The PDK used here is IHP SG13G2 with a modified .lib file: the timing, capacitance and power values were changed, while the .lef, .gds and wire RC files are unchanged. All results below are for the modified .lib, and differ from what the original PDK gives.

### src/rtl/lane_scroll_renderer.sv
`default_nettype none
// ============================================================================
// Module      : lane_scroll_renderer
// Description : Holds LANES vertical bit-columns of ROWS cells each. A scroll
//               tick shifts every lane down one row and injects new cells at
//               row 0, then one full frame of pixel writes is streamed out.
//               Also handles deferred/overrun ticks, bottom-exit reporting,
//               clear, and frame-done signalling.
// Ports       : clock        - system clock
//               resetn       - synchronous active-low reset
//               tick         - one-cycle scroll strobe
//               spawn        - cells injected at row 0 (sampled with tick)
//               clear        - empty all lanes and redraw
//               x, y, colour - pixel coordinates and colour
//               plot         - pixel write enable
//               frame_done   - pulse after the last pixel of a frame
//               hit_bottom   - per-lane pulse when an occupied bottom cell exits
//               tick_overrun - pulse when a tick is dropped
// Revision    : 1.0 - initial release
// ============================================================================
module lane_scroll_renderer #(
    parameter int         LANES      = 3,
    parameter int         ROWS       = 120,
    parameter int         LANE_W     = 8,
    parameter int         X0         = 50,
    parameter int         X_PITCH    = 26,
    parameter logic [2:0] ON_COLOUR  = 3'b100,
    parameter logic [2:0] OFF_COLOUR = 3'b000
) (
    input  logic             clock,
    input  logic             resetn,
    input  logic             tick,
    input  logic [LANES-1:0] spawn,
    input  logic             clear,
    output logic [7:0]       x,
    output logic [6:0]       y,
    output logic [2:0]       colour,
    output logic             plot,
    output logic             frame_done,
    output logic [LANES-1:0] hit_bottom,
    output logic             tick_overrun
);

    localparam int LW = (LANES  > 1) ? $clog2(LANES)  : 1;
    localparam int RW = (ROWS   > 1) ? $clog2(ROWS)   : 1;
    localparam int CW = (LANE_W > 1) ? $clog2(LANE_W) : 1;

    localparam logic [LW-1:0] c_LANE_LAST = LW'(LANES - 1);
    localparam logic [RW-1:0] c_ROW_LAST  = RW'(ROWS - 1);
    localparam logic [CW-1:0] c_COL_LAST  = CW'(LANE_W - 1);
    localparam logic [7:0]    c_X0        = 8'(X0);

    typedef enum logic [1:0] {
        S_IDLE = 2'd0,
        S_DRAW = 2'd1,
        S_DONE = 2'd2
    } state_t;

    state_t                     r_state;
    state_t                     w_state_next;
    logic [LANES-1:0][ROWS-1:0] r_cells;
    logic                       r_pend_tick;
    logic                       r_redraw_req;
    logic [LANES-1:0]           r_spawn_lat;
    logic [LW-1:0]              r_lane;
    logic [RW-1:0]              r_row;
    logic [CW-1:0]              r_col;

    logic                       w_last_pix;
    logic                       w_shift;
    logic                       w_start;
    logic [LANES-1:0]           w_inject;
    logic [7:0]                 w_x;
    logic                       w_cell;

    assign w_last_pix = (r_lane == c_LANE_LAST) && (r_row == c_ROW_LAST) &&
                        (r_col == c_COL_LAST);
    // A tick arriving in the shift cycle itself contributes its spawn bits.
    assign w_inject   = r_spawn_lat | (tick ? spawn : '0);
    assign w_x        = c_X0 + 8'(int'(r_lane) * X_PITCH) + 8'(r_col);
    assign w_cell     = r_cells[r_lane][r_row];

    // Next-state logic; clear overrides everything below reset.
    always_comb begin
        w_state_next = r_state;
        w_shift      = 1'b0;
        w_start      = 1'b0;
        if (clear) begin
            w_state_next = S_IDLE;
        end else begin
            case (r_state)
                S_IDLE: begin
                    if (r_pend_tick || tick) begin
                        w_shift      = 1'b1;
                        w_start      = 1'b1;
                        w_state_next = S_DRAW;
                    end else if (r_redraw_req) begin
                        w_start      = 1'b1;
                        w_state_next = S_DRAW;
                    end
                end
                S_DRAW: begin
                    if (w_last_pix) begin
                        w_state_next = S_DONE;
                    end
                end
                S_DONE:  w_state_next = S_IDLE;
                default: w_state_next = S_IDLE;
            endcase
        end
    end

    always_ff @(posedge clock) begin
        if (!resetn) begin
            r_state <= S_IDLE;
        end else begin
            r_state <= w_state_next;
        end
    end

    always_ff @(posedge clock) begin
        if (!resetn) begin
            r_cells      <= '0;
            r_pend_tick  <= 1'b0;
            r_spawn_lat  <= '0;
            r_redraw_req <= 1'b1;
            r_lane       <= '0;
            r_row        <= '0;
            r_col        <= '0;
            x            <= '0;
            y            <= '0;
            colour       <= '0;
            plot         <= 1'b0;
            frame_done   <= 1'b0;
            hit_bottom   <= '0;
            tick_overrun <= 1'b0;
        end else begin
            frame_done   <= 1'b0;
            hit_bottom   <= '0;
            tick_overrun <= 1'b0;
            if (clear) begin
                // Aborts any frame in flight; a same-cycle tick is discarded.
                r_cells      <= '0;
                r_pend_tick  <= 1'b0;
                r_spawn_lat  <= '0;
                r_redraw_req <= 1'b1;
                plot         <= 1'b0;
            end else begin
                if (tick && r_pend_tick) begin
                    tick_overrun <= 1'b1;
                end

                if (w_shift) begin
                    for (int l = 0; l < LANES; l++) begin
                        r_cells[l]    <= ROWS'({r_cells[l], w_inject[l]});
                        hit_bottom[l] <= r_cells[l][ROWS-1];
                    end
                    r_pend_tick <= 1'b0;
                    r_spawn_lat <= '0;
                end else if (tick) begin
                    // Deferred: the shift happens at the next IDLE cycle.
                    r_pend_tick <= 1'b1;
                    r_spawn_lat <= r_spawn_lat | spawn;
                end

                if (w_start && !w_shift) begin
                    r_redraw_req <= 1'b0;
                end

                if (w_start) begin
                    r_lane <= '0;
                    r_row  <= '0;
                    r_col  <= '0;
                end

                if (r_state == S_DRAW) begin
                    plot   <= 1'b1;
                    x      <= w_x;
                    y      <= 7'(r_row);
                    colour <= w_cell ? ON_COLOUR : OFF_COLOUR;
                    // Scan order: column fastest, then row, then lane.
                    if (!w_last_pix) begin
                        if (r_col == c_COL_LAST) begin
                            r_col <= '0;
                            if (r_row == c_ROW_LAST) begin
                                r_row  <= '0;
                                r_lane <= r_lane + LW'(1);
                            end else begin
                                r_row <= r_row + RW'(1);
                            end
                        end else begin
                            r_col <= r_col + CW'(1);
                        end
                    end
                end else begin
                    plot <= 1'b0;
                    if (r_state == S_DONE) begin
                        frame_done <= 1'b1;
                    end
                end
            end
        end
    end

endmodule
`default_nettype wire

### config.mk
export PLATFORM = ihp-sg13g2
export DESIGN_NAME = lane_scroll_renderer
export DESIGN_NICKNAME = d
export VERILOG_FILES = /design/src/rtl/lane_scroll_renderer.sv
export SDC_FILE = /design/constraint.sdc
export NUM_CORES = 1
export LEC_CHECK = 0
export BUFFER_PORTS_ARGS = -buffer_cell sg13g2_buf_2
export CAP_MARGIN = 20
export CORE_ASPECT_RATIO = 2
export CORE_MARGIN = 20
export CORE_UTILIZATION = 58
export DETAILED_ROUTE_END_ITERATION = 8
export GPL_TIMING_DRIVEN = 0
export LIB_FILES = /design/modified/sg13g2_stdcell_typ_1p20V_25C.lib
export PLACE_DENSITY = 0.75
export SLEW_MARGIN = 20
export SYNTH_ARGS = -nofsm -noshare
export SYNTH_HDL_FRONTEND = slang
export SYNTH_SLANG_ARGS = --single-unit
### constraint.sdc
create_clock -name clock -period 3.07 [get_ports clock]
set_clock_uncertainty 0.1 [all_clocks]
set_input_delay 0.614 -clock clock [delete_from_list [all_inputs] [get_ports clock]]
set_output_delay 0.614 -clock clock [all_outputs]
set_load 0.05 [all_outputs]
### ihp-sg13g2_excerpts/config.mk
# Some lines of ihp-sg13g2/config.mk
# The design's config.mk overrides what is set with ?=.
export DONT_USE_CELLS += \
sg13g2_lgcp_1 \
sg13g2_sighold \
sg13g2_slgcp_1 \
sg13g2_dfrbp_2
export IO_PLACER_V ?= Metal2
export IO_PLACER_H ?= Metal3
export MIN_ROUTING_LAYER    ?= Metal2
export MAX_ROUTING_LAYER    ?= Metal5
### ihp-sg13g2_excerpts/tech.lef
# Some lines of ihp-sg13g2/lef/sg13g2_tech.lef
LAYER Metal2
  TYPE ROUTING ;
  DIRECTION VERTICAL ;
  PITCH 0.48 ;
  WIDTH 0.20 ;
END Metal2
LAYER Metal3
  TYPE ROUTING ;
  DIRECTION HORIZONTAL ;
  PITCH 0.42 ;
  WIDTH 0.20 ;
END Metal3
LAYER Metal4
  TYPE ROUTING ;
  DIRECTION VERTICAL ;
  PITCH 0.48 ;
  WIDTH 0.20 ;
END Metal4
LAYER Metal5
  TYPE ROUTING ;
  DIRECTION HORIZONTAL ;
  PITCH 0.42 ;
  WIDTH 0.20 ;
END Metal5
# Some lines of ihp-sg13g2/lef/sg13g2_stdcell.lef
SITE CoreSite
  CLASS CORE ;
  SIZE 0.48 BY 3.78 ;
END CoreSite
### ihp-sg13g2_excerpts/setRC.tcl
# Some lines of ihp-sg13g2/setRC.tcl
# kohm/um and pF/um, for estimates until the routed wires are extracted.
set_layer_rc -layer Metal2 -resistance 2.53519E-03 -capacitance 1.69121E-04
set_layer_rc -layer Metal3 -resistance 1.54329E-03 -capacitance 1.82832E-04
set_layer_rc -layer Metal4 -resistance 6.31424E-04 -capacitance 1.66454E-04
set_layer_rc -layer Metal5 -resistance 6.84051E-04 -capacitance 8.57431E-05
set_wire_rc -signal -resistance 2.07259E-03 -capacitance 1.73072E-04
set_wire_rc -clock -resistance 2.48603E-03 -capacitance 1.44812E-04
### ihp-sg13g2_excerpts/modified/cells.lib
/* modified .lib: these are not the original PDK's values */
/* Excerpt of the modified library that the flow read. It holds, for a selection of cell families,
   the type with the most total area after synthesis (run 1). It also covers part of the worst setup
   path after layout (run 1). Some of that path's arcs have their delay table, with only the index
   points near the path's slews and loads. Where several tables fit an arc's edges, the slowest sets
   its delay; tables that set no delay on this path are left out. The other tables are samples, cut
   to their first index points. Other cells, attributes and tables are omitted. */
/* /design/modified/sg13g2_stdcell_typ_1p20V_25C.lib (modified) */
library (sg13g2_stdcell_typ_1p20V_25C) {
  delay_model : table_lookup;
  capacitive_load_unit (1,pf);
  leakage_power_unit : "1pW";
  time_unit : "1ns";
  voltage_unit : "1V";
  input_threshold_pct_fall : 50;
  input_threshold_pct_rise : 50;
  nom_voltage : 1.2;
  output_threshold_pct_fall : 50;
  output_threshold_pct_rise : 50;
  slew_lower_threshold_pct_fall : 20;
  slew_lower_threshold_pct_rise : 20;
  slew_upper_threshold_pct_fall : 80;
  slew_upper_threshold_pct_rise : 80;
  power_lut_template (POWER_7x7ds1) {
    variable_1 : input_transition_time;
    variable_2 : total_output_net_capacitance;
  }
  lu_table_template (TIMING_DELAY_7x7ds1) {
    variable_1 : input_net_transition;
    variable_2 : total_output_net_capacitance;
  }
  power_lut_template (passive_POWER_7x1ds1) {
    variable_1 : input_transition_time;
  }
  cell (sg13g2_a21oi_1) {
    area : 9.072;
    cell_leakage_power : 93.8711;
    pin (Y) {
      direction : "output";
      function : "!((A1*A2)+B1)";
      internal_power () {
        related_pin : "B1";
        rise_power (POWER_7x7ds1) {
          index_1 ("0.0186, 0.0966");
          index_2 ("0.001, 0.0234");
          values ( \
            "0.00233707, 0.00280336", \
            "0.00227512, 0.00254401" \
          );
        }
      }
    }
    pin (A1) {
      direction : "input";
      capacitance : 0.00373726;
    }
    pin (A2) {
      direction : "input";
      capacitance : 0.00378137;
    }
    pin (B1) {
      direction : "input";
      capacitance : 0.00356908;
    }
  }
  cell (sg13g2_a221oi_1) {
    area : 14.5152;
    pin (Y) {
      direction : "output";
      function : "!((A1*A2)+(B1*B2)+C1)";
      timing () {
        related_pin : "B1";
        timing_sense : negative_unate;
        timing_type : combinational;
        when : "(A1 * !A2 * B2 * !C1)";
        cell_rise (TIMING_DELAY_7x7ds1) {
          index_1 ("0.174, 0.3294");
          index_2 ("0.001, 0.0234");
          values ( \
            "0.24636, 0.612336", \
            "0.295692, 0.699967" \
          );
        }
      }
    }
    pin (A1) {
      direction : "input";
      capacitance : 0.00367852;
    }
    pin (A2) {
      direction : "input";
      capacitance : 0.00372306;
    }
    pin (B1) {
      direction : "input";
      capacitance : 0.00362642;
    }
    pin (B2) {
      direction : "input";
      capacitance : 0.00374553;
    }
    pin (C1) {
      direction : "input";
      capacitance : 0.00354132;
    }
  }
  cell (sg13g2_and4_1) {
    area : 14.5152;
    cell_leakage_power : 92.6645;
    pin (X) {
      direction : "output";
      function : "(A*B*C*D)";
      timing () {
        related_pin : "A";
        timing_sense : positive_unate;
        timing_type : combinational;
        cell_rise (TIMING_DELAY_7x7ds1) {
          index_1 ("0.0186, 0.0966, 0.174");
          index_2 ("0.001, 0.0234, 0.039");
          values ( \
            "0.201396, 0.348071, 0.428726", \
            "0.254632, 0.402521, 0.483033", \
            "0.298112, 0.447624, 0.528672" \
          );
        }
      }
    }
    pin (A) {
      direction : "input";
      capacitance : 0.003057;
    }
    pin (B) {
      direction : "input";
      capacitance : 0.00321957;
    }
    pin (C) {
      direction : "input";
      capacitance : 0.00321364;
    }
    pin (D) {
      direction : "input";
      capacitance : 0.0032239;
    }
  }
  cell (sg13g2_buf_1) {
    area : 7.2576;
    cell_leakage_power : 41.9205;
    pin (X) {
      direction : "output";
      function : "A";
    }
    pin (A) {
      direction : "input";
      capacitance : 0.00190125;
    }
  }
  cell (sg13g2_buf_4) {
    area : 14.5152;
    pin (X) {
      direction : "output";
      function : "A";
      timing () {
        related_pin : "A";
        timing_sense : positive_unate;
        timing_type : combinational;
        cell_rise (TIMING_DELAY_7x7ds1) {
          index_1 ("0.0186, 0.0966");
          index_2 ("0.001, 0.0936, 0.156");
          values ( \
            "0.0807835, 0.166978, 0.217163", \
            "0.128321, 0.215864, 0.265788" \
          );
        }
      }
    }
    pin (A) {
      direction : "input";
      capacitance : 0.00310981;
    }
  }
  cell (sg13g2_dfrbpq_1) {
    area : 48.9888;
    cell_leakage_power : 199.101;
    pin (Q) {
      direction : "output";
      function : "IQ";
    }
    pin (CLK) {
      direction : "input";
      capacitance : 0.00235423;
      internal_power () {
        rise_power (passive_POWER_7x1ds1) {
          index_1 ("0.0186, 0.0966, 0.174");
          values ( \
            "0.00784323, 0.00756895, 0.0075877" \
          );
        }
      }
    }
    pin (D) {
      direction : "input";
      capacitance : 0.00120668;
    }
    pin (RESET_B) {
      direction : "input";
      capacitance : 0.00432366;
    }
    ff (IQ,IQN) {
      clear : "RESET_B'";
      clocked_on : "CLK";
      next_state : "D";
    }
  }
  cell (sg13g2_dfrbpq_2) {
    area : 50.8032;
    pin (Q) {
      direction : "output";
      function : "IQ";
      timing () {
        related_pin : "CLK";
        timing_sense : non_unate;
        timing_type : rising_edge;
        cell_rise (TIMING_DELAY_7x7ds1) {
          index_1 ("0.0186, 0.0966");
          index_2 ("0.001, 0.0468");
          values ( \
            "0.244519, 0.349298", \
            "0.299341, 0.404106" \
          );
        }
      }
    }
    pin (CLK) {
      direction : "input";
      capacitance : 0.0023622;
    }
    pin (D) {
      direction : "input";
      capacitance : 0.00120979;
    }
    pin (RESET_B) {
      direction : "input";
      capacitance : 0.00436111;
    }
    ff (IQ,IQN) {
      clear : "RESET_B'";
      clocked_on : "CLK";
      next_state : "D";
    }
  }
  cell (sg13g2_inv_1) {
    area : 5.4432;
    cell_leakage_power : 39.062;
    pin (Y) {
      direction : "output";
      function : "!(A)";
      timing () {
        related_pin : "A";
        timing_sense : negative_unate;
        timing_type : combinational;
        cell_rise (TIMING_DELAY_7x7ds1) {
          index_1 ("0.0186, 0.0966");
          index_2 ("0.001, 0.0234, 0.039");
          values ( \
            "0.0232381, 0.0959335, 0.144795", \
            "0.0450117, 0.143938, 0.194746" \
          );
        }
      }
    }
    pin (A) {
      direction : "input";
      capacitance : 0.00321154;
    }
  }
  cell (sg13g2_mux4_1) {
    area : 38.1024;
    cell_leakage_power : 334.782;
    pin (X) {
      direction : "output";
      function : "(A0*(!S0*!S1))+(A1*(S0*!S1))+(A2*(!S0*S1))+(A3*(S0*S1))";
      timing () {
        related_pin : "A0";
        timing_sense : positive_unate;
        timing_type : combinational;
        cell_rise (TIMING_DELAY_7x7ds1) {
          index_1 ("0.0186, 0.0966");
          index_2 ("0.001, 0.0234");
          values ( \
            "0.208989, 0.330106", \
            "0.259078, 0.3804" \
          );
        }
      }
    }
    pin (A0) {
      direction : "input";
      capacitance : 0.00233722;
    }
    pin (A1) {
      direction : "input";
      capacitance : 0.00231818;
    }
    pin (A2) {
      direction : "input";
      capacitance : 0.00233608;
    }
    pin (A3) {
      direction : "input";
      capacitance : 0.00238796;
    }
    pin (S0) {
      direction : "input";
      capacitance : 0.00692898;
    }
    pin (S1) {
      direction : "input";
      capacitance : 0.00421516;
    }
  }
  cell (sg13g2_nand2_1) {
    area : 7.2576;
    cell_leakage_power : 63.3716;
    pin (Y) {
      direction : "output";
      function : "!(A*B)";
      internal_power () {
        related_pin : "B";
        rise_power (POWER_7x7ds1) {
          index_1 ("0.0186, 0.0966");
          index_2 ("0.001, 0.0234");
          values ( \
            "0.00232096, 0.00249651", \
            "0.00213945, 0.00233454" \
          );
        }
      }
    }
    pin (A) {
      direction : "input";
      capacitance : 0.00369399;
    }
    pin (B) {
      direction : "input";
      capacitance : 0.00381199;
    }
  }
  cell (sg13g2_nand4_1) {
    area : 10.8864;
    pin (Y) {
      direction : "output";
      function : "!(A*B*C*D)";
      timing () {
        related_pin : "A";
        timing_sense : negative_unate;
        timing_type : combinational;
        cell_fall (TIMING_DELAY_7x7ds1) {
          index_1 ("0.0186, 0.0966, 0.174");
          index_2 ("0.001, 0.0234");
          values ( \
            "0.0948561, 0.392109", \
            "0.138251, 0.447372", \
            "0.168827, 0.502557" \
          );
        }
      }
    }
    pin (A) {
      direction : "input";
      capacitance : 0.00367492;
    }
    pin (B) {
      direction : "input";
      capacitance : 0.00385324;
    }
    pin (C) {
      direction : "input";
      capacitance : 0.00387721;
    }
    pin (D) {
      direction : "input";
      capacitance : 0.00383916;
    }
  }
  cell (sg13g2_nor2_1) {
    area : 7.2576;
    cell_leakage_power : 37.3156;
    pin (Y) {
      direction : "output";
      function : "!(A+B)";
      timing () {
        related_pin : "A";
        timing_sense : negative_unate;
        timing_type : combinational;
        cell_rise (TIMING_DELAY_7x7ds1) {
          index_1 ("0.0186, 0.0966, 0.174");
          index_2 ("0.001, 0.0234, 0.039");
          values ( \
            "0.0528544, 0.217875, 0.330997", \
            "0.0826694, 0.25709, 0.370592", \
            "0.0988697, 0.291307, 0.406257" \
          );
        }
      }
    }
    pin (A) {
      direction : "input";
      capacitance : 0.00370963;
    }
    pin (B) {
      direction : "input";
      capacitance : 0.00356125;
    }
  }
  cell (sg13g2_o21ai_1) {
    area : 9.072;
    cell_leakage_power : 103.845;
    pin (Y) {
      direction : "output";
      function : "!((A1+A2)*B1)";
      timing () {
        related_pin : "B1";
        timing_sense : negative_unate;
        timing_type : combinational;
        when : "(!A1 * A2)";
        cell_rise (TIMING_DELAY_7x7ds1) {
          index_1 ("0.174, 0.3294");
          index_2 ("0.001, 0.0234");
          values ( \
            "0.0918931, 0.269672", \
            "0.117978, 0.355117" \
          );
        }
      }
    }
    pin (A1) {
      direction : "input";
      capacitance : 0.00387728;
    }
    pin (A2) {
      direction : "input";
      capacitance : 0.00384169;
    }
    pin (B1) {
      direction : "input";
      capacitance : 0.00369107;
    }
  }
  cell (sg13g2_or2_1) {
    area : 9.072;
    pin (X) {
      direction : "output";
      function : "(A+B)";
      timing () {
        related_pin : "A";
        timing_sense : positive_unate;
        timing_type : combinational;
        cell_rise (TIMING_DELAY_7x7ds1) {
          index_1 ("0.0186, 0.0966");
          index_2 ("0.001, 0.0234");
          values ( \
            "0.072713, 0.15782", \
            "0.120654, 0.206436" \
          );
        }
      }
    }
    pin (A) {
      direction : "input";
      capacitance : 0.00259219;
    }
    pin (B) {
      direction : "input";
      capacitance : 0.00241198;
    }
  }
  cell (sg13g2_or3_1) {
    area : 12.7008;
    cell_leakage_power : 97.5384;
    pin (X) {
      direction : "output";
      function : "(A+B+C)";
    }
    pin (A) {
      direction : "input";
      capacitance : 0.00272394;
    }
    pin (B) {
      direction : "input";
      capacitance : 0.00265401;
    }
    pin (C) {
      direction : "input";
      capacitance : 0.00252323;
    }
  }
  cell (sg13g2_tiehi) {
    area : 7.2576;
    cell_leakage_power : 45.8722;
    pin (L_HI) {
      direction : "output";
      function : "1";
    }
  }
  cell (sg13g2_xnor2_1) {
    area : 14.5152;
    cell_leakage_power : 114.913;
    pin (Y) {
      direction : "output";
      function : "!(A^B)";
      timing () {
        related_pin : "A";
        timing_sense : non_unate;
        timing_type : combinational;
        cell_rise (TIMING_DELAY_7x7ds1) {
          index_1 ("0.0186, 0.0966, 0.174");
          index_2 ("0.001, 0.0234");
          values ( \
            "0.104441, 0.357917", \
            "0.157321, 0.419679", \
            "0.190171, 0.473025" \
          );
        }
      }
    }
    pin (A) {
      direction : "input";
      capacitance : 0.00708346;
    }
    pin (B) {
      direction : "input";
      capacitance : 0.00641127;
    }
  }
}
Results with the modified .lib:
# Yosys cells after proc, flatten, opt, wreduce, memory -nomap -nowiden
# Index checks and enable logic that the tools add are counted.
[classes]
n_mux = 34
eq_ne = 7
bitwise = 5
mul = 1
n_lt_le_gt_ge = 2
addsub = 5
reduce_logical = 13
[op_table]
columns = ["operator", "n"]
rows = [
  ["$bmux W120 S2", 1],
  ["$mux W120", 1],
  ["$mux W7", 5],
  ["$mux W3", 6],
  ["$mux W2", 8],
  ["$mux W1", 11],
  ["$reduce_or A3 Y1", 3],
  ["$add A6 B7 Y8 const A", 1],
  ["$add A8 B3 Y8", 1],
  ["$lt A7 B8 Y1 const B", 1],
  ["$add A7 B1 Y7 const B", 1],
  ["$bmux W1 S7", 1],
  ["$eq A7 B7 Y1 const B", 1],
  ["$mul A2 B4 Y6 const B", 1],
  ["$or A3 B3 Y3", 2],
  ["$eq A2 B2 Y1 const B", 2],
  ["$logic_and A1 B1 Y1", 4],
  ["$pmux W2 S2", 1],
  ["$reduce_and A2 Y1", 2],
  ["$add A3 B1 Y3 const B", 1],
  ["$eq A3 B3 Y1 const B", 1],
  ["$lt A2 B3 Y1 const B", 1],
  ["$ne A3 B3 Y1 const B", 1],
  ["$not A1 Y1", 3],
  ["other kinds (7)", 7],
]
[word_totals]
wordCells = 84
input_bits = 7
output_inout_bits = 24
reg_bits = 403

# Logic depth before layout (Yosys ltp)
# Gate-level depths: netlist (run 1).
[depth]
word_depth = 9
mapped_depth = 13
depth_no_buf = 8

# Worst setup path after synthesis (run 1)
# Ideal clock, no wire load.
[synth_timing]
kind = "input port to flip-flop"
from = "input tick"
to = "register r_row[2]"
t_required_ps = 2732
t_arrival_ps = 1983
setup_time_ps = 238
path_slack_ps = 749
path_buffers = 2
path_stages = 8
cell_sequence = "buf_2 nor3_1 or3_1 buf_2 o21ai_1 nor4_2 a21oi_2 a221oi_1"
[synth_between]
elab_chain_cells = 8
[synth_rtl]
columns = ["item", "line_no", "text"]
rows = [
  ["start, declared", "32", "input logic tick,"],
  ["$logic_or A1 B1 Y1 *", "93", "if (r_pend_tick || tick) begin"],
  ["$mux W1 *", "93", ""],
  ["$mux W1 *", "91", "case (r_state)"],
  ["$mux W1 *", "88", "if (clear) begin"],
  ["$mux W7 *", "170", "if (w_start) begin"],
  ["$mux W7", "183", "if (r_col == c_COL_LAST) begin"],
  ["$mux W7", "182", "if (!w_last_pix) begin"],
  ["$mux W7 *", "176", "if (r_state == S_DRAW) begin"],
  ["end signal, assigned", "189", "r_row <= r_row + RW'(1);"],
  ["end, declared", "66", "logic [RW-1:0] r_row;"],
]
# Mark *: on every way between the ends. The rest lies on a longest branch, timed or not.
# A chain may end at the register's enable or synchronous reset.

# Worst setup path in the final report (run 1)
[layout_timing]
from = "register r_row[0]"
to = "register colour[2]"
[layout_between]
elab_chain_cells = 3
[layout_rtl]
columns = ["item", "line_no", "text"]
rows = [
  ["$bmux W1 S7", "81", "assign w_cell = r_cells[r_lane][r_row];"],
  ["$mux W1 (implied by the code)", "81", ""],
  ["$mux W3", "180", "colour <= w_cell ? ON_COLOUR : OFF_COLOUR;"],
  ["end signal, assigned", "180", ""],
  ["end, declared", "37", "output logic [2:0] colour,"],
]
# Every way passes these cells. The select of a mux whose other input is x is not followed.

# Cells and area after synthesis (run 1), for the excerpt's cell types
[synth_cells_by_type]
columns = ["cell_type", "n", "area_um2"]
rows = [
  ["dfrbpq_1", 401, 19644.5],
  ["nand2_1", 758, 5501.3],
  ["a21oi_1", 422, 3828.4],
  ["o21ai_1", 143, 1297.3],
  ["buf_1", 147, 1066.9],
  ["a221oi_1", 63, 914.5],
  ["inv_1", 113, 615.1],
  ["nor2_1", 74, 537.1],
  ["buf_4", 29, 420.9],
  ["mux4_1", 5, 190.5],
  ["or3_1", 12, 152.4],
  ["nand4_1", 13, 141.5],
  ["or2_1", 10, 90.7],
  ["and4_1", 4, 58.1],
  ["xnor2_1", 1, 14.5],
  ["tiehi", 1, 7.3],
  ["types not in the excerpt (22)", 268, 2934.7],
  ["total", 2464, 37415.5],
]

# Slew, load and delay along the final worst setup path (run 1)
# Extracted parasitics: loads include the wires, and delays are computed at the effective capacitance, not at the whole load.
[layout_path_start]
kind = "flip-flop to flip-flop"
launch_clk_at_ns = 0.3231
[layout_path_arcs]
columns = ["cell_type", "arc", "edge_in_out", "input_wire_delay_ns", "input_transition_ns", "output_load_pF", "arc_delay_ns", "t_out_ns"]
rows = [
  ["dfrbpq_2", "CLK -> Q", "rise -> rise", 0.0000, 0.0321, 0.0269, 0.3128, 0.6359],
  ["buf_16", "A -> X", "rise -> rise", 0.0007, 0.0962, 0.0361, 0.1145, 0.7511],
  ["buf_16", "A -> X", "rise -> rise", 0.0003, 0.0298, 0.0316, 0.0767, 0.8281],
  ["buf_1", "A -> X", "rise -> rise", 0.0004, 0.0252, 0.0114, 0.0944, 0.9229],
  ["or2_1", "A -> X", "rise -> rise", 0.0002, 0.0622, 0.0120, 0.1414, 1.0646],
  ["buf_4", "A -> X", "rise -> rise", 0.0002, 0.0748, 0.0606, 0.1702, 1.2350],
  ["buf_4", "A -> X", "rise -> rise", 0.0007, 0.0866, 0.1067, 0.2182, 1.4539],
  ["a221oi_1", "C1 -> Y", "rise -> fall", 0.0016, 0.1339, 0.0096, 0.1547, 1.6102],
  ["o21ai_1", "B1 -> Y", "fall -> rise", 0.0001, 0.1779, 0.0060, 0.1326, 1.7429],
  ["nand4_1", "C -> Y", "rise -> fall", 0.0001, 0.1430, 0.0135, 0.3657, 2.1087],
  ["a221oi_1", "B1 -> Y", "fall -> rise", 0.0003, 0.3203, 0.0118, 0.4873, 2.5963],
  ["or3_1", "B -> X", "rise -> rise", 0.0002, 0.3851, 0.0158, 0.2847, 2.8812],
  ["or4_1", "A -> X", "rise -> rise", 0.0004, 0.1015, 0.0129, 0.1929, 3.0744],
  ["nand4_1", "A -> Y", "rise -> fall", 0.0002, 0.0840, 0.0045, 0.1795, 3.2542],
]
[layout_path_end]
t_arrival_ns = 3.2542
t_required_ns = 3.0409
path_slack_ns = -0.2133

Results with the modified .lib:
==> results of run 1 <==
## logic make-up (layout without fill, tap and decap cells)
logic type                after synthesis  count (layout)  share of synthesized area [%]
DFF                                   401             401                           52.5
and+or+nand+nor                      1047            1047                           21.9
other                                   2             403                         0.0388
xor gates and xnor gates                2               2                         0.0776
muxes                                  12              12                          0.849
AOI/OAI and AO/OA                     659             659                           17.1
buffers and inverters                 341             654                           7.61
## cell type report
class,instances,area (sq um),area share (%)
buffer,223,2530,5.43
clock buffer,67,3000,6.43
inverter,116,640,1.37
multi-input combinational,1720,14900,32.0
sequential,401,19600,42.1
tie,403,2920,6.27
timing repair buffer,248,2980,6.39
## worst max-delay path by stage
stage / startpoint / to / cells after the start
finish: r_row[0] / colour[2] / 13
global route: r_row[1] / colour[2] / 13
CTS: r_row[0] / colour[2] / 16
detailed placement: r_row[0] / colour[2] / 17
global placement: r_row[0] / colour[2] / 11
floorplan: tick / r_row[2] / 8
## sequential cells by signal, summed over array words and instances (netlist names), 3 cells and up
register	count
r_col	3
r_spawn_lat	3
r_row	7
x	8
hit_bottom	3
y	7
r_cells	360
## metrics by stage
stage	setup WS, ns	hold slack (ns)	total power, W
after global placement	0.0222	0.353	0.00571
after CTS	-0.0862	0.371	0.00941
final	-0.213	0.372	0.00949
after global routing	-0.202	0.390	0.00969
after floorplan	0.749	0.330	0.00549
after detailed placement	-2.25	0.358	0.00579
## critical path, stage by stage, from the launching register on
cell and delay, ns:
dfrbpq_2 0.31, buf_16 0.11, buf_16 0.08, buf_1 0.09
or2_1 0.14, buf_4 0.17, buf_4 0.22, a221oi_1 0.15
o21ai_1 0.13, nand4_1 0.37, a221oi_1 0.49, or3_1 0.28
or4_1 0.19, nand4_1 0.18
## timing repair
action | in CTS | in global routing
hold endpoints to repair | 0 | 0
resized for setup | 179 | 41
pin swaps | 37 | 35
setup endpoints to repair | 20 | 1
setup buffers | 14 | 25
## per-layer routing
| layer | share of wire, % | global-route usage [%] | routed length [microns] | vias to the layer above |
|---|---|---|---|---|
| Metal1 | - | - | - | 9582 |
| Metal2 | 47 | 42.2 | 50900 | 9520 |
| Metal3 | 34 | 19.2 | 37100 | 1666 |
| Metal4 | 18 | 5.70 | 19400 | 66 |
| Metal5 | 0.32 | 0 | 343 | - |
## power by group
part,internal (W),switching [W]
logic,0.000212,0.000612
clock network,0.00219,0.00145
registers,0.00503,0.00000433
## layout by cell type, fill, tap and decap left out, types with 6 or more instances in the layout
| cell type | count |
|---|---|
| a21oi_1 | 417 |
| a21oi_2 | 6 |
| a221oi_1 | 63 |
| a22oi_1 | 27 |
| buf_1 | 299 |
| buf_16 | 91 |
| buf_2 | 70 |
| buf_4 | 28 |
| buf_8 | 50 |
| dfrbpq_1 | 399 |
| inv_1 | 113 |
| mux2_1 | 7 |
| nand2_1 | 758 |
| nand2b_1 | 65 |
| nand3_1 | 28 |
| nand4_1 | 13 |
| nor2_1 | 74 |
| nor2b_1 | 16 |
| nor3_1 | 34 |
| nor4_1 | 11 |
| o21ai_1 | 143 |
| or2_1 | 10 |
| or3_1 | 12 |
| or4_1 | 8 |
| tiehi | 401 |
==> results.cfg, run 1 <==
[outcome]
run_status = finished with violations
failed_checks = negative setup slack

[clock_network]
numCtsBuffers = 60
clk_latency_ns = 0.32
clkSinkCount = 401
clock_tree_root_driver_cell = buf_16
ctsLongestPathBuffers = 3
tritoncts = built
cts.reportedPaths.clkPinSlew_ns = 0.03
cts.htree.levels = 3
cts_hold_buffers = 0

[setup_path]
setup.worst_path.start_class = flip-flop
crit_fanout = 8
setup.worst_path.end_class = flip-flop
critPathArrivalTime_ns = 3.25
req_time_crit_path_ns = 3.04
reg2regPathDepth = 13
timing.rr.end = colour[2]
r2r-start = r_row[0]
timing.setup.critical_path_class = reg2reg
ff2ff_setup_slack_ns = -0.21

[synthesis]
synth_top_cell_by_area = dfrbpq_1
synth_seq_area_share_pct = 52.5
post-synth-top-count-cell = nand2_1
netlist_top_cells_area = dfrbpq_1, nand2_1, a21oi_1
synth_cells = 2464
synthDistinctLibCells = 38
yosys_register_bits = 401
synth_top_flop_cell = dfrbpq_1
synth_top_cells_by_count = nand2_1, a21oi_1, dfrbpq_1
post_synth_instance_area_sq_mm = 0.0374
synth_area_per_cell_sq_um = 15.2
synth_warnings = 1
proportion_of_netlist_area_held_by_the_largest_area_contributor_pct = 52.5

[timing]
finalHoldViolCount = 0
final_number_of_max_transition_violations = 0
slew_headroom_pct = 79.8
worst-slew-pin-transition_ns = 0.506
report.final.setup_viol = 1
grt_setup_unrepaired = true
minimum_setup_slack_in_the_final_design_ns = -0.213
max_freq_mhz = 305
totalNegativeSetupSlack_ns = -0.213
finalWorstPathRequiredPeriod_ns = 3.28
fanout_violations = 0
min_period_over_period_pct = 107

[floorplan]
dieHeight_microns = 399
die-width_microns = 220
tapCellCount = 0
core_area_sq_mm = 0.0636
initial_core_util_pct = 58.8
die_area_sq_mm = 0.0877
i_o_pin_cnt = 31
number_of_core_rows = 94

[routing]
avgViaCountPerCell = 6.56
drc_errors = 0
detailedRoute.firstIterationViolations = 2396
first_pass_iters = 5
routed_wire_length_per_instance_microns = 33.9
final_antenna_net_count = 0
route.final.wire_length_microns = 108000
dr_total_vias = 20834

[cells_and_area]
post-route-cell-area_sq_mm = 0.0467
filler_cell_count = 2883
post_route_cells_drive_above_1_share_pct = 8.09
final_net_count = 3180
antennaDiodeCount = 0
utilization_pct = 73.4
finish.cell_count_without_fillers = 3178
area_growth_syn_to_layout_pct = 24.8

[placement]
placed_cells = 3076
gp_congestion = 0.545
port_buf_inserts = 25
placed_cell_area_sq_mm = 0.0419
detailed_place_hpwl_microns = 83900

[power_and_ir_drop]
static_power_due_to_leakage_nw = 888
vdd_drop_max_mv = 9.61
pwr_density_cell_mw_per_mm2 = 203

[job]
cap_viol_max_count = 0

[global_route]
grt_first_pass_wirelength_microns = 153000
gr-total-overflow = 0
initial_antenna_violation_count = 1
grt.total_usage_pct = 16.0
grt_pass1_vias = 18709
grt_max_degree = 9

[worst_hold_path]
hold_path_class = reg2reg
worst_hold_path.num_cells = 2
startpoint_of_the_worst_hold_path = x[6]
hold_end = x[6]
No activity file was read; power rests on OpenSTA's default activity.
==> run 2, diff against run 1 <==
==> constraint.sdc (replaced) <==
create_clock -name clock -period 4.15 [get_ports clock]
set_clock_uncertainty 0.1 [all_clocks]
set_input_delay 0.83 -clock clock [delete_from_list [all_inputs] [get_ports clock]]
set_output_delay 0.83 -clock clock [all_outputs]
set_load 0.05 [all_outputs]
Results with the modified .lib:
==> run 2 against run 1 <==
  * The run now ends clean
  * Critical path depth rose by 1
  * Sequential power fell by 26%
  * Non-clock buffer count fell by 35
  * Core utilization fell by 2.6 points
  * Setup slack improved by 0.33 ns
  * Die area did not move
  * Final area fell by 3.5%
  * Clock-buffer cell count did not move
  * Wire length fell by 2.7%
  * Global-route usage fell by 0.25 points
==> results.cfg, run 2 (synthesized netlist as in run 1, its figures left out) <==
[outcome]
run_status = finished clean

[timing]
worst-slew-pin-transition_ns = 0.620
finalHoldViolCount = 0
fanout_violations = 0
max_freq_mhz = 248
final_number_of_max_transition_violations = 0
totalNegativeSetupSlack_ns = 0
min_period_over_period_pct = 97.2
slew_headroom_pct = 75.3
finalWorstPathRequiredPeriod_ns = 4.03
grt_setup_unrepaired = false
report.final.setup_viol = 0

[setup_path]
setup.worst_path.start_class = flip-flop
timing.critical_path.to = colour[2]
reg2regPathDepth = 14
req_time_crit_path_ns = 4.11
worstSetupStartpoint = r_lane[1]
r2r-start = r_lane[1]
ff2ff_setup_slack_ns = 0.12
crit_fanout = 8
timing.rr.end = colour[2]
critPathArrivalTime_ns = 3.99
setup.worst_path.end_class = flip-flop
timing.setup.critical_path_class = reg2reg

[power_and_ir_drop]
share_comb_of_total_power_pct = 7.9
vdd_drop_max_mv = 7.11
clk_network_pwr_share_pct = 38.5
p_int_w = 0.00545
static_power_due_to_leakage_nw = 941
power.net_switching_w = 0.00150
switching_share_pct = 21.6
p_seq_share_pct = 53.5
pwr_density_cell_mw_per_mm2 = 155

[routing]
avgViaCountPerCell = 6.54
detailedRoute.firstIterationViolations = 2201
detailroute.wirelength.metal4_microns = 18400
first_pass_iters = 5
drc_errors = 0
final_antenna_net_count = 0
metal2_length_microns = 49600
routed_wire_length_per_instance_microns = 33.3
route.final.wire_length_microns = 105000
wl_metal3_microns = 36300
dr_total_vias = 20558

[worst_hold_path]
hold_path_class = reg2reg

[floorplan]
die-width_microns = 220
die_area_sq_mm = 0.0877
dieHeight_microns = 399
tapCellCount = 0
number_of_core_rows = 94
core_area_sq_mm = 0.0636
i_o_pin_cnt = 31
initial_core_util_pct = 58.8

[clock_network]
cts_hold_buffers = 0
cts.reportedPaths.clkPinSlew_ns = 0.03
tritoncts = built
clock_tree_root_driver_cell = buf_16
clk_latency_ns = 0.32
clkSinkCount = 401
ctsLongestPathBuffers = 3
post-cts-setup-buffers = 0
cts.htree.levels = 3
numCtsBuffers = 60

[cells_and_area]
most-common-layout-cells = nand2_1, a21oi_1, dfrbpq_1, tiehi, buf_1
post_route_cells_drive_above_1_share_pct = 6.75
mostFrequentLayoutCell = nand2_1
largest_registers = r_cells (360), x (8)
antennaDiodeCount = 0
area_of_all_sequential_standard_cells_sq_mm = 0.0196
largest_register_ff_count = 360
final_net_count = 3145
filler_cell_count = 3068
register_containing_the_most_flip_flops_in_the_final_layout = r_cells
finish.cell_count_without_fillers = 3143
area_growth_syn_to_layout_pct = 20.3
multi_input_comb_area_sq_mm = 0.0149

[placement]
port_buf_inserts = 25
placed_cells = 3076
detailed_place_hpwl_microns = 83900
gp_congestion = 0.545

[global_route]
grt_pass1_vias = 18464
grt_first_pass_wirelength_microns = 151000
grt.total_usage_pct = 15.7
initial_antenna_violation_count = 0
grt_max_degree = 9
gr-total-overflow = 0

[job]
cap_viol_max_count = 0
[run 2: changes by cell type in the layout (fill, tap and decap cells not counted), sizes merged]
cell,change
buf,-35
[run 2: worst min path at each step]
| stage | slack, ns | start | to | cells after the start |
|---|---|---|---|---|
| after floorplan | 0.33 | r_state[0] | frame_done | 2 |
| after global placement | 0.35 | x[2] | x[2] | 2 |
| after detailed placement | 0.36 | x[6] | x[6] | 2 |
| after CTS | 0.37 | x[6] | x[6] | 2 |
| after global routing | 0.39 | x[2] | x[2] | 2 |
| final | 0.37 | x[6] | x[6] | 2 |
[run 2: power by group through the flow]
| stage | clock [W] | sequential [W] | combinational (W) |
|---|---|---|---|
| 4_1_cts | 0.00267 | 0.00372 | 0.000528 |
| 3_3_place_gp | 0 | 0.00376 | 0.000469 |
| 6_report | 0.00268 | 0.00372 | 0.000553 |
| 2_1_floorplan | 0 | 0.00376 | 0.000301 |
| 3_5_place_dp | 0 | 0.00376 | 0.000524 |
| 5_1_grt | 0.00279 | 0.00372 | 0.000591 |
[run 2: metal layers]
| layer | vias up | global-route usage (%) | part of all wire (%) |
|---|---|---|---|
| Metal1 | 9515 | - | - |
| Metal2 | 9363 | 41.0 | 47 |
| Metal4 | 94 | 5.98 | 18 |
| Metal3 | 1586 | 19.0 | 35 |
| Metal5 | - | 0 | 0.41 |
[run 2: area by class of cell]
class / instances / share of cell area [%]
inverters: 116 / 1.42
clock buffers: 67 / 6.67
multi-input cells: 1720 / 33.2
plain buffers: 225 / 4.90
tie cells: 403 / 6.50
flip-flops and latches: 401 / 43.6
repair buffers: 211 / 3.72
[run 2: stage by stage]
stage	setup WS, ns	instance area (sq um)	hold WS [ns]	total power (W)	util [%]
finish	0.116	45000	0.374	0.00696	70.8
global route	0.00349	45000	0.390	0.00711	70.8
CTS	0.0140	45000	0.371	0.00692	70.7
detailed placement	-1.17	41900	0.358	0.00428	65.9
global placement	1.10	40600	0.353	0.00423	63.7
floorplan	1.61	40300	0.330	0.00406	-
[run 2: what timing repair did]
action                     CTS  global route
resized for setup           24            16
pin swaps                    4             6
gates cloned                 0             0
setup endpoints to repair    4             1
[run 2: critical path: stages, from the launching register on]
cell      delay [ns]
dfrbpq_1        0.27
buf_8           0.11
buf_8           0.08
buf_1           0.24
buf_4           0.22
buf_1           0.34
buf_4           0.28
buf_2           0.29
a221oi_1        0.29
o21ai_1         0.14
nand4_1         0.35
a21oi_1         0.27
a221oi_1        0.25
o21ai_1         0.25
nand4_1         0.30
==> run 3, diff against run 2 <==
--- a/config.mk
+++ b/config.mk
@@ -9,11 +9,11 @@
 export CAP_MARGIN = 20
 export CORE_ASPECT_RATIO = 2
 export CORE_MARGIN = 20
-export CORE_UTILIZATION = 58
+export CORE_UTILIZATION = 50
 export DETAILED_ROUTE_END_ITERATION = 8
 export GPL_TIMING_DRIVEN = 0
 export LIB_FILES = /design/modified/sg13g2_stdcell_typ_1p20V_25C.lib
-export PLACE_DENSITY = 0.75
+export PLACE_DENSITY = 0.66
 export SLEW_MARGIN = 20
 export SYNTH_ARGS = -nofsm -noshare
 export SYNTH_HDL_FRONTEND = slang
Results with the modified .lib:
==> run 3 against run 2 <==
  * Core utilization decreased by 9.6 points
  * Power increased by 0.34%
  * Maximum frequency increased by 0.51%
  * Sequential share of layout area about the same
  * Setup slack improved by 0.020 ns
  * Critical endpoint unchanged
  * Largest power group unchanged
==> results.cfg, run 3 (synthesized netlist as in run 1, its figures left out) <==
[outcome]
run_status = finished clean

[placement]
detailed_place_hpwl_microns = 87600
port_buf_inserts = 25
gp_congestion = 0.533
placed_cell_area_sq_mm = 0.0419

[clock_network]
post-cts-setup-buffers = 0
clk_latency_ns = 0.32
ctsLongestPathBuffers = 3
cts.htree.levels = 3
clkSinkCount = 401
tritoncts = built
cts.reportedPaths.clkPinSlew_ns = 0.03
clock_tree_root_driver_cell = buf_16
numCtsBuffers = 60

[setup_path]
crit_fanout = 8
reg2regPathDepth = 13
cpPeakStageDelay_ns = 0.56
slowest_stage = a221oi_1
path_cells = buf_8 -> buf_4 -> buf_1 -> or2_1 -> buf_4 -> buf_1 -> a221oi_1 -> o21ai_1 -> nand4_1 -> a221oi_1 -> or3_1 -> or4_1 -> nand4_1
setup.worst_path.start_class = flip-flop
req_time_crit_path_ns = 4.12
timing.setup.critical_path_class = reg2reg
critPathArrivalTime_ns = 3.99
setup.worst_path.end_class = flip-flop

[timing]
grt_setup_unrepaired = false
finalHoldViolCount = 0
finalWorstPathRequiredPeriod_ns = 4.01
slew_headroom_pct = 75.6
report.final.setup_viol = 0
totalNegativeSetupSlack_ns = 0
max_freq_mhz = 249
final_number_of_max_transition_violations = 0
min_period_over_period_pct = 96.7
fanout_violations = 0
worst-slew-pin-transition_ns = 0.611

[floorplan]
dieHeight_microns = 427
die-width_microns = 233
die_area_sq_mm = 0.0996
number_of_core_rows = 101
core_area_sq_mm = 0.0737
tapCellCount = 0
i_o_pin_cnt = 31
initial_core_util_pct = 50.8

[job]
cap_viol_max_count = 0

[power_and_ir_drop]
power.net_switching_w = 0.00153
clk_network_pwr_share_pct = 38.6
switching_share_pct = 21.9
totalPowerFinal_w = 0.00698
p_seq_share_pct = 53.3
p_int_w = 0.00546
share_comb_of_total_power_pct = 8.0
pwr_density_cell_mw_per_mm2 = 155
vdd_drop_max_mv = 3.59
static_power_due_to_leakage_nw = 1420

[routing]
dr_total_vias = 20147
avgViaCountPerCell = 6.41
detailedRoute.firstIterationViolations = 1749
drc_errors = 0
first_pass_iters = 5
final_antenna_net_count = 0
routed_wire_length_per_instance_microns = 34.7
route.final.wire_length_microns = 109000

[cells_and_area]
post-route-cell-area_sq_mm = 0.0450
largest_register_ff_count = 360
final_net_count = 3145
post_route_cells_drive_above_1_share_pct = 6.87
antennaDiodeCount = 0
utilization_pct = 61.1
largest_registers = r_cells (360), x (8)
area_growth_syn_to_layout_pct = 20.4
register_containing_the_most_flip_flops_in_the_final_layout = r_cells
filler_cell_count = 3969
most-common-layout-cells = nand2_1, a21oi_1, dfrbpq_1, tiehi, buf_1
mostFrequentLayoutCell = nand2_1

[global_route]
initial_antenna_violation_count = 0
gr-total-overflow = 0
grt.total_usage_pct = 14.3
grt_pass1_vias = 18474
grt_first_pass_wirelength_microns = 155000
grt_max_degree = 9

[worst_hold_path]
worst_hold_path.num_cells = 2
hold_path_class = reg2reg
[run 3: cell count changes in the layout (fill, tap and decap cells not counted)]
cell     delta
a21oi_1     +2
a21oi_2     -2
buf_1       -7
buf_2       +4
buf_4       +3
nor4_1      +1
nor4_2      -1
[run 3: area by class of cell]
type / instances / area (sq um) / area share [%]
buffer: 225 / 2210 / 4.90
clock buffer: 67 / 3000 / 6.67
inverter: 116 / 640 / 1.42
multi-input combinational: 1720 / 14900 / 33.1
sequential: 401 / 19600 / 43.6
tie: 403 / 2920 / 6.50
timing repair buffer: 211 / 1700 / 3.78
[run 3: worst max-delay path, delay by kind of cell, from the launching register on]
family	cells	cell delay, ns
AO/OA/AOI/OAI	3	1.03
AND/OR/NAND/NOR	5	1.18
buffers and inverters	5	1.16
flip-flops	1	0.28
[run 3: per-layer routing]
metal   wire (microns)  GRT usage, %  up-vias
Metal5             369             0        -
Metal4           17000          4.61       50
Metal3           38800          18.0     1288
Metal2           52900          37.2     9326
Metal1               -             -     9483
[run 3: timing repair]
item,CTS,global route
gates resized for setup,31,16
hold buffers,0,0
endpoints found under the hold margin,0,0
pin swaps,3,9
cloned,0,0
endpoints found under the setup margin,4,1
[run 3: path summary, 6_finish.rpt]
check / startpoint / to / slack, ns
setup reg to reg: r_row[1] / colour[2] / 0.14
hold / removal: x[2] / x[2] / 0.37
hold reg to reg: x[2] / x[2] / 0.37
setup / recovery: r_row[1] / colour[2] / 0.14
[run 3: per-stage QoR]
stage	hold slack, ns	worst slack (ns)	cells
floorplan	0.330	1.61	2865
global placement	0.352	0.905	2890
detailed placement	0.367	-1.16	3076
CTS	0.381	0.0294	3143
global route	0.396	0.000164	3143
finish	0.372	0.136	3143
[run 3: power by group through the flow]
| stage | sequential [W] | clock [W] | combinational (W) |
|---|---|---|---|
| 2_1_floorplan | 0.00376 | 0 | 0.000301 |
| 3_3_place_gp | 0.00376 | 0 | 0.000481 |
| 3_5_place_dp | 0.00376 | 0 | 0.000540 |
| 4_1_cts | 0.00372 | 0.00269 | 0.000543 |
| 5_1_grt | 0.00372 | 0.00283 | 0.000606 |
| 6_report | 0.00372 | 0.00270 | 0.000562 |
